<file path="src/rtl/sdhci_pkg.sv">
// Shared types and helpers for the SDHCI buffer data port.
// Holds the buffer state enum, the block-length width and the byte-to-word rounding.
package sdhci_pkg;

  typedef enum logic [1:0] {
    BUF_IDLE  = 2'd0,
    BUF_WRITE = 2'd1,
    BUF_READ  = 2'd2
  } sdhci_buf_state_e;

  localparam int SdhciBlkWordsW = 10;

  // Round a byte count up to whole 32-bit words; 4093..4095 bytes wrap to 0 (invalid anyway).
  function automatic logic [SdhciBlkWordsW-1:0] sdhci_buf_blk_words(input logic [11:0] bs);
    return SdhciBlkWordsW'(({1'b0, bs} + 13'd3) >> 2);
  endfunction

endpackage

</file>
<file path="src/rtl/sdhci_buffer_fifo.sv">
// Synchronous first-word-fall-through FIFO with flush, fill/free counts and flags.
// Head word reads as 0 while the FIFO is empty.
module sdhci_buffer_fifo #(
  parameter int DataWidth  = 32,
  parameter int DepthWords = 128
) (
  input  logic                          clk_i,
  input  logic                          rst_ni,
  input  logic                          flush_i,
  input  logic                          push_i,
  input  logic [DataWidth-1:0]          wdata_i,
  input  logic                          pop_i,
  output logic [DataWidth-1:0]          rdata_o,
  output logic [$clog2(DepthWords):0]   fill_o,
  output logic [$clog2(DepthWords):0]   free_o,
  output logic                          full_o,
  output logic                          empty_o
);
  localparam int AW = $clog2(DepthWords);
  localparam int CW = AW + 1;

  logic [DataWidth-1:0] r_mem [DepthWords];
  logic [AW-1:0]        r_wptr, r_rptr;
  logic [CW-1:0]        r_fill;
  logic                 w_push, w_pop;

  assign full_o  = (r_fill == CW'(DepthWords));
  assign empty_o = (r_fill == '0);
  assign fill_o  = r_fill;
  assign free_o  = CW'(DepthWords) - r_fill;
  assign w_push  = push_i & ~full_o;
  assign w_pop   = pop_i & ~empty_o;
  assign rdata_o = empty_o ? '0 : r_mem[r_rptr];

  always_ff @(posedge clk_i) begin
    if (w_push) r_mem[r_wptr] <= wdata_i;
  end

  always_ff @(posedge clk_i) begin
    if (!rst_ni || flush_i) begin
      r_wptr <= '0;
      r_rptr <= '0;
      r_fill <= '0;
    end else begin
      if (w_push) r_wptr <= r_wptr + 1'b1;
      if (w_pop)  r_rptr <= r_rptr + 1'b1;
      r_fill <= r_fill + CW'(w_push) - CW'(w_pop);
    end
  end

endmodule

</file>
<file path="src/rtl/sdhci_buffer_port.sv">
// Block-granular buffer behind the SDHCI Buffer Data Port: state machine, enables, interrupt pulses.
// Optional sticky host access error is built only when SDHCI_BUFFER_ERR_EN is defined.
module sdhci_buffer_port
  import sdhci_pkg::*;
#(
  parameter int DataWidth  = 32,
  parameter int DepthWords = 128
) (
  input  logic                 clk_i,
  input  logic                 rst_ni,
  input  logic                 start_i,
  input  logic                 abort_i,
  input  logic                 dir_i,
  input  logic [11:0]          block_size_i,
  input  logic [DataWidth-1:0] host_wdata_i,
  input  logic                 host_we_i,
  input  logic                 host_re_i,
  output logic [DataWidth-1:0] host_rdata_o,
  input  logic [DataWidth-1:0] card_wdata_i,
  input  logic                 card_wvalid_i,
  output logic                 card_wready_o,
  output logic [DataWidth-1:0] card_rdata_o,
  output logic                 card_rvalid_o,
  input  logic                 card_rready_i,
  output logic                 buf_wr_en_o,
  output logic                 buf_rd_en_o,
  output logic                 buf_wr_rdy_o,
  output logic                 buf_rd_rdy_o,
  output logic                 err_o
);
  localparam int CW = $clog2(DepthWords) + 1;
  localparam int TW = CW + SdhciBlkWordsW;

  sdhci_buf_state_e          r_state;
  logic [SdhciBlkWordsW-1:0] r_blk_words, r_host_cnt;
  logic                      r_blk_ok, r_wr_thr, r_rd_thr;
  logic                      r_wr_en, r_rd_en, r_wr_rdy, r_rd_rdy;

  logic                      w_flush, w_push, w_pop, w_full, w_empty;
  logic                      w_host_push, w_host_pop, w_card_push, w_card_pop, w_last;
  logic [CW-1:0]             w_fill, w_free, w_fill_nxt, w_free_nxt;
  logic [DataWidth-1:0]      w_rdata, w_wdata;
  logic [SdhciBlkWordsW-1:0] w_start_blk;
  logic                      w_rd_hit, w_wr_hit, w_rd_hit_nxt, w_wr_hit_nxt;

  assign w_flush     = start_i | abort_i;
  assign w_host_push = r_wr_en & host_we_i & ~w_full;
  assign w_host_pop  = r_rd_en & host_re_i & ~w_empty;
  assign w_card_push = (r_state == BUF_READ)  & card_wvalid_i & ~w_full;
  assign w_card_pop  = (r_state == BUF_WRITE) & card_rready_i & ~w_empty;
  assign w_push      = w_host_push | w_card_push;
  assign w_pop       = w_host_pop  | w_card_pop;
  assign w_wdata     = (r_state == BUF_WRITE) ? host_wdata_i : card_wdata_i;
  assign w_last      = (w_host_push | w_host_pop) && (r_host_cnt + 1'b1 == r_blk_words);
  assign w_start_blk = sdhci_buf_blk_words(block_size_i);

  sdhci_buffer_fifo #(.DataWidth(DataWidth), .DepthWords(DepthWords)) u_fifo (
    .clk_i  (clk_i),
    .rst_ni (rst_ni),
    .flush_i(w_flush),
    .push_i (w_push),
    .wdata_i(w_wdata),
    .pop_i  (w_pop),
    .rdata_o(w_rdata),
    .fill_o (w_fill),
    .free_o (w_free),
    .full_o (w_full),
    .empty_o(w_empty)
  );

  // On the edge that closes a block the threshold is taken from the post-edge count,
  // so a stale pre-pop/pre-push level can never re-arm an incomplete block.
  assign w_fill_nxt   = w_fill + CW'(w_push) - CW'(w_pop);
  assign w_free_nxt   = CW'(DepthWords) - w_fill_nxt;
  assign w_rd_hit     = TW'(w_fill)     >= TW'(r_blk_words);
  assign w_wr_hit     = TW'(w_free)     >= TW'(r_blk_words);
  assign w_rd_hit_nxt = TW'(w_fill_nxt) >= TW'(r_blk_words);
  assign w_wr_hit_nxt = TW'(w_free_nxt) >= TW'(r_blk_words);

  always_ff @(posedge clk_i) begin
    if (!rst_ni || w_flush) begin
      r_state    <= BUF_IDLE;
      r_host_cnt <= '0;
      r_wr_thr   <= 1'b0;
      r_rd_thr   <= 1'b0;
      r_wr_en    <= 1'b0;
      r_rd_en    <= 1'b0;
      r_wr_rdy   <= 1'b0;
      r_rd_rdy   <= 1'b0;
      if (!rst_ni) begin
        r_blk_words <= '0;
        r_blk_ok    <= 1'b0;
      end else if (!abort_i) begin
        r_state     <= dir_i ? BUF_READ : BUF_WRITE;
        r_blk_words <= w_start_blk;
        r_blk_ok    <= (w_start_blk != '0) && (TW'(w_start_blk) <= TW'(DepthWords));
      end
    end else begin
      r_wr_rdy <= 1'b0;
      r_rd_rdy <= 1'b0;
      r_rd_thr <= (r_state == BUF_READ)  && r_blk_ok && (w_last ? w_rd_hit_nxt : w_rd_hit);
      r_wr_thr <= (r_state == BUF_WRITE) && r_blk_ok && (w_last ? w_wr_hit_nxt : w_wr_hit);
      if (w_host_push || w_host_pop)
        r_host_cnt <= w_last ? '0 : r_host_cnt + 1'b1;
      if (w_last) begin
        r_wr_en <= 1'b0;
        r_rd_en <= 1'b0;
      end else begin
        if (!r_rd_en && r_rd_thr) begin
          r_rd_en  <= 1'b1;
          r_rd_rdy <= 1'b1;
        end
        if (!r_wr_en && r_wr_thr) begin
          r_wr_en  <= 1'b1;
          r_wr_rdy <= 1'b1;
        end
      end
    end
  end

  assign host_rdata_o  = w_rdata;
  assign card_rdata_o  = w_rdata;
  assign card_wready_o = (r_state == BUF_READ)  & ~w_full;
  assign card_rvalid_o = (r_state == BUF_WRITE) & ~w_empty;
  assign buf_wr_en_o   = r_wr_en;
  assign buf_rd_en_o   = r_rd_en;
  assign buf_wr_rdy_o  = r_wr_rdy;
  assign buf_rd_rdy_o  = r_rd_rdy;

`ifdef SDHCI_BUFFER_ERR_EN
  logic r_err;
  always_ff @(posedge clk_i) begin
    if (!rst_ni || w_flush)
      r_err <= 1'b0;
    else if ((host_re_i && !r_rd_en) || (host_we_i && !r_wr_en))
      r_err <= 1'b1;
  end
  assign err_o = r_err;
`else
  assign err_o = 1'b0;
`endif

endmodule

</file>
<file path="config.mk">
export PLATFORM = ihp-sg13g2
export DESIGN_NAME = sdhci_buffer_port
export DESIGN_NICKNAME = d
export VERILOG_FILES = /design/src/rtl/sdhci_pkg.sv /design/src/rtl/sdhci_buffer_fifo.sv /design/src/rtl/sdhci_buffer_port.sv
export SDC_FILE = /design/constraint.sdc
export NUM_CORES = 2
export LEC_CHECK = 0
export CELL_PAD_IN_SITES_DETAIL_PLACEMENT = 1
export CELL_PAD_IN_SITES_GLOBAL_PLACEMENT = 2
export CORE_UTILIZATION = 46
export CTS_CLUSTER_DIAMETER = 60
export CTS_CLUSTER_SIZE = 8
export DETAILED_ROUTE_END_ITERATION = 10
export DONT_BUFFER_PORTS = 1
export PLACE_DENSITY_LB_ADDON = 0.1
export SLEW_MARGIN = 5
export SYNTH_ARGS = -nofsm -noshare
export SYNTH_HDL_FRONTEND = slang
export SYNTH_SLANG_ARGS = --single-unit
</file>
<file path="constraint.sdc">
create_clock -name clk_i -period 2.6 [get_ports clk_i]
set_clock_uncertainty 0.2 [all_clocks]
set_input_delay 0.39 -clock clk_i [delete_from_list [all_inputs] [get_ports clk_i]]
set_output_delay 0.39 -clock clk_i [all_outputs]
set_load 0.01 [all_outputs]
</file>
## After elaboration in Yosys (flattened, before gate mapping)

Memory sizes are Yosys's and may differ from the RTL's. A register that Yosys moved wholly into a read port is not among the register bits.
Index checks and enable logic that the tools add are counted.

| operators by class | value |
|---|---|
| reduce and logical (&&, ||, !) cells | 18 |
| $add $sub $neg | 10 |
| eq/ne operators | 5 |
| multiplexer cells | 14 |
| bitwise operators | 19 |
| $lt $le $gt $ge | 5 |

Operators by type and width:

| kind | count |
|---|---|
| $mux W32 | 2 |
| $ge A8 B10 Y1 | 4 |
| $mux W10 | 2 |
| $add A8 B1 Y8 | 2 |
| $sub A8 B1 Y8 | 2 |
| $sub A8 B8 Y8 const A | 2 |
| $add A7 B1 Y7 const B | 2 |
| $mux W7 | 2 |
| $add A12 B2 Y12 const B | 1 |
| $and A1 B1 Y1 | 12 |
| $add A10 B1 Y10 const B | 1 |
| $eq A10 B10 Y1 | 1 |
| $le A10 B8 Y1 const B | 1 |
| $reduce_bool A10 Y1 | 1 |
| $eq A8 B8 Y1 const B | 1 |
| $logic_and A1 B1 Y1 | 8 |
| $logic_not A8 Y1 | 1 |
| $mux W1 | 7 |
| $or A1 B1 Y1 | 4 |
| $reduce_or A2 Y1 | 2 |
| $logic_not A1 Y1 | 3 |
| $not A1 Y1 | 3 |
| $eq A2 B1 Y1 const B | 1 |
| $eq A2 B2 Y1 const B | 1 |
| other kinds (4) | 5 |

| storage, ports and cells | value |
|---|---|
| input bits | 85 |
| memory bits (writable) | 4096 |
| memories | 1 |
| output and inout port bits | 71 |
| logic and storage cells | 85 |
| register bits after elaboration | 51 |

Memory list:

| name | depth | bits a word | read ports | clocked after memory_dff | write ports | RTL line | source |
|---|---|---|---|---|---|---|---|
| u_fifo.r_mem | 128 | 32 | 1 | 1 | 1 | sdhci_buffer_fifo.sv:22 | `logic [DataWidth-1:0] r_mem [DepthWords];` |

## Longest topological paths before layout

| depth | value |
|---|---|
| depth after elaboration | 10 |
| mapped depth | 17 |
| depth with buffers taken out | 10 |

## Hierarchy

From an unflattened synthesis, not the netlist that was laid out.

| second synthesis, totals | value |
|---|---|
| cell total of the unflattened synthesis | 12828 |
| area total of the unflattened synthesis | 364005.0 um^2 |

By module, submodules not included:

| module | times used | seq. area each (um^2) | area each (um^2) | cells each |
|---|---|---|---|---|
| sdhci_buffer_fifo | 1 | 202078.8 | 357748.0 | 12325 |
| sdhci_buffer_port | 1 | 1420.7 | 6257.0 | 503 |

## Worst setup path before layout

No wires, ideal clock.

| path | value |
|---|---|
| kind | register -> output |
| start point | reg (tool-made name) |
| end point | out host_rdata_o[9] |
| slack | 0.174 ns |
| buffers on the path | 4 |
| cell stages (with the launch flop) | 10 |
| arrival | 1.836 ns |
| required time | 2.010 ns |
| path through | dfrbpq_1 buf_1 buf_1 buf_1 mux4_1 mux4_1 mux4_1 nand2_1 a21oi_1 buf_1 |

RTL lines:

| element | RTL line | source |
|---|---|---|
| end, declared | sdhci_buffer_port.sv:18 | `output logic [DataWidth-1:0] host_rdata_o,` |

==> results.yml <==
clock_network:
  cts_root_buffer: "buf_16"
  cts.clk_slew.worst_paths_ns: 0.02
  clk_latency_ns: 0.58
  cts.sinks: 4154
  h-tree-depth: 7
  cts_inserted_buffers: 778
  cts_tree: "built"
  cts_buffer_depth: 5
detailed_routing:
  wire_per_inst_microns: 38.2
  drtAntennaViolNets: 0
  drt_drc_violations_left: 0
  viasPerCell: 6.08
  wirelength_microns: 900000
  drt-initial-drc-count: 7792
  num_vias: 143000
  first_pass_iters: 5
run_status:
  status: "finished with violations"
  violations: "max-fanout violations, negative setup slack"
pwr:
  finalPower_mw: 162
  peakVddDrop_v: 0.0175
  powerDensity_mw_per_mm2: 360
  p_leak_nw: 20200
cells_and_area:
  fin_area_sq_mm: 0.451
  num-nets-final: 23300
  areaGrowthSynthToFinish_pct: 29.7
  drive_gt1_share_pct: 13.0
timing:
  finalCritPeriodShare_pct: 134
  setup_tns_ns: -49.37
  setup_ws_ns: -0.892
  drv_fanout: 7
  drv_slew: 0
  setup_viol: 65
  fin_crit_ns: 3.49
  worst_slew_pin_slew_ns: 0.700
  rsz0062_at_grt: "true"
  slew_headroom_pct: 72.1
  finalHoldViolations: 0
  hold_slack_ns: 0.0766
  fmax_mhz: 286
die:
  start_util_pct: 46.2
  io_pins: 156
  core_sq_mm: 0.752
  die_height_microns: 904
  placement_rows: 229
  num_tap_cells: 0
  dieArea_sq_mm: 0.818
  fp.dieW_microns: 904
setup_path:
  critical_path_class: "reg2out"
  cp-end-kind: "primary output"
  worstPathRequired_ns: 2.01
  crit_fanout: 8
  arrival_ns: 2.90
  start_kind: "flop"
logic_synthesis:
  synth_top_area_share_pct: 58.5
  ys_warn_count: 1
  ys_ff_latch: 4154
  syn_inst: 16600
  post-synth-top-count-cell: "dfrbpq_1"
  synthMuxAreaShare_pct: 14.6
  postSynthAreaPerCell_sq_um: 21.0
  netlist_area_sq_mm: 0.348
  synth-main-ff-cell: "dfrbpq_1"
  synth_seq_area_share_pct: 58.5
  synth_common_cells: "dfrbpq_1, nor2_1, a21oi_1"
  synthXorXnorAreaFrac_pct: 0.163
  synthSimpleGateAreaFrac_pct: 10.1
  synth_compound_area_share_pct: 11.5
  synth_comb_area_leader: "multiplexers"
  synth_area_leader_cell: "dfrbpq_1"
  ys_types: 37
  synthTopCellsByArea: "dfrbpq_1, mux4_1, a21oi_1"
placement:
  post_dp_cell_area_sq_mm: 0.405
  portBuffers: 0
  hpwl_microns: 692000
  dp_slack_ns: -0.770
  globalplace.congestion: 0.447
global_routing:
  grt_max_degree: 17
  grt_pass1_wl_microns: 1290000
  grt_pass1_vias: 151000
  grt_overflow: 0
  antenna_found_initial: 35
  track_usage_pct: 13.8
job:
  cap_violations: 0
min_path:
  hold_path.class: "reg2reg"
[area by class of cell]
cell class,instances,area (sq um)
Clock inverter,178,1180
Fill cell,43800,301000
Multi-Input combinational cell,10500,127000
Inverter,35,192
Timing Repair Buffer,3638,49700
Sequential cell,4154,204000
Antenna cell,20,109
Tie cell,4155,30200
Clock buffer,892,39500
[state kept, by name, summed over array words and instances (netlist names), named ones only]
register       cells
buf_rd_en_o        1
buf_rd_rdy_o       1
buf_wr_en_o        1
buf_wr_rdy_o       1
r_blk_ok           1
r_blk_words       10
r_host_cnt        10
r_rd_thr           1
r_state            2
r_wr_thr           1
u_fifo.fill_o      8
u_fifo.r_mem    4096
u_fifo.r_rptr      7
u_fifo.r_wptr      7
[placed cells by master, fill, tap and decap left out, types with 5 or more instances in the layout]
cell type	n
a21oi_1	2232
inv_4	16
o21ai_1	2025
nor2_1	2295
and3_1	5
nor2b_1	26
nand3_1	30
nor2_2	31
nand4_1	14
nor3_1	26
dlygate4sd3_1	114
nand2b_1	41
tiehi	4154
a22oi_1	16
mux2_2	10
mux2_1	28
or3_1	7
inv_2	72
buf_16	1011
nor2b_2	17
and2_1	52
dfrbpq_2	7
buf_1	1581
buf_8	773
xor2_1	12
nand2_2	12
inv_1	125
or2_1	11
a21o_1	14
dfrbpq_1	4147
nand3b_1	10
antennanp	20
mux4_1	1310
xnor2_1	27
buf_2	641
a221oi_1	20
buf_4	410
nand2_1	2119
a21oi_2	61
nor4_1	13
[final timing paths]
path / cells past startpoint / to / slack (ns) / from
worst max register to register: 15 / u_fifo.r_mem[97][11] / 0.14 / u_fifo.fill_o[1]
worst min register to register: 2 / buf_rd_rdy_o / 0.08 / r_rd_thr
worst min-delay path: 2 / buf_rd_rdy_o / 0.08 / r_rd_thr
worst max-delay path: 14 / card_rdata_o[12] / -0.89 / flop
[where the power goes]
| group | internal [mW] | switching, mW |
|---|---|---|
| clock network | 48.9 | 22.5 |
| registers | 86.8 | 0.0567 |
| logic | 1.29 | 2.88 |
| total | 137 | 25.4 |
[metal layers]
metal,part of all wire (%),wire length [microns],vias up,global-route usage (%)
Metal3,44,393000,2222,22.2
Metal4,2.5,22300,16,0.400
Metal5,0.052,465,-,0
Metal1,-,-,72300,-
Metal2,54,485000,68600,33.6
[per-stage QoR]
step           util [%]  std cells
2_1_floorplan         -      20700
6_report           60.0      23600
3_3_place_gp       53.8      22300
4_1_cts            59.8      23500
5_1_grt            59.9      23500
3_5_place_dp       53.8      22300
[cell families after synthesis]
logic type,after synthesis
flops,4154
xor+xnor,39
mux,1348
buf+inv,1930
simple gates,4726
other cells,2
compound gates,4368
[what timing repair did]
item                                    4_1_cts  5_1_grt
setup buffers                                32       42
cloned                                        0        0
pin swaps                                    43       47
gates resized for setup                     334      128
endpoints found under the hold margin       409       78
endpoints found under the setup margin       67     1320
hold buffers                                117       11
[critical path, cell delays in order (launching register included)]
cell and delay, ns:
dfrbpq_2 0.21, buf_8 0.12, buf_16 0.10, buf_16 0.08
buf_4 0.11, mux4_1 0.15, mux4_1 0.20, mux2_2 0.16
buf_4 0.10, o21ai_1 0.48, buf_8 0.20, nor2_2 0.07
a21oi_2 0.11, nor2_2 0.11, buf_8 0.10
(Power assumes the default switching activity.)
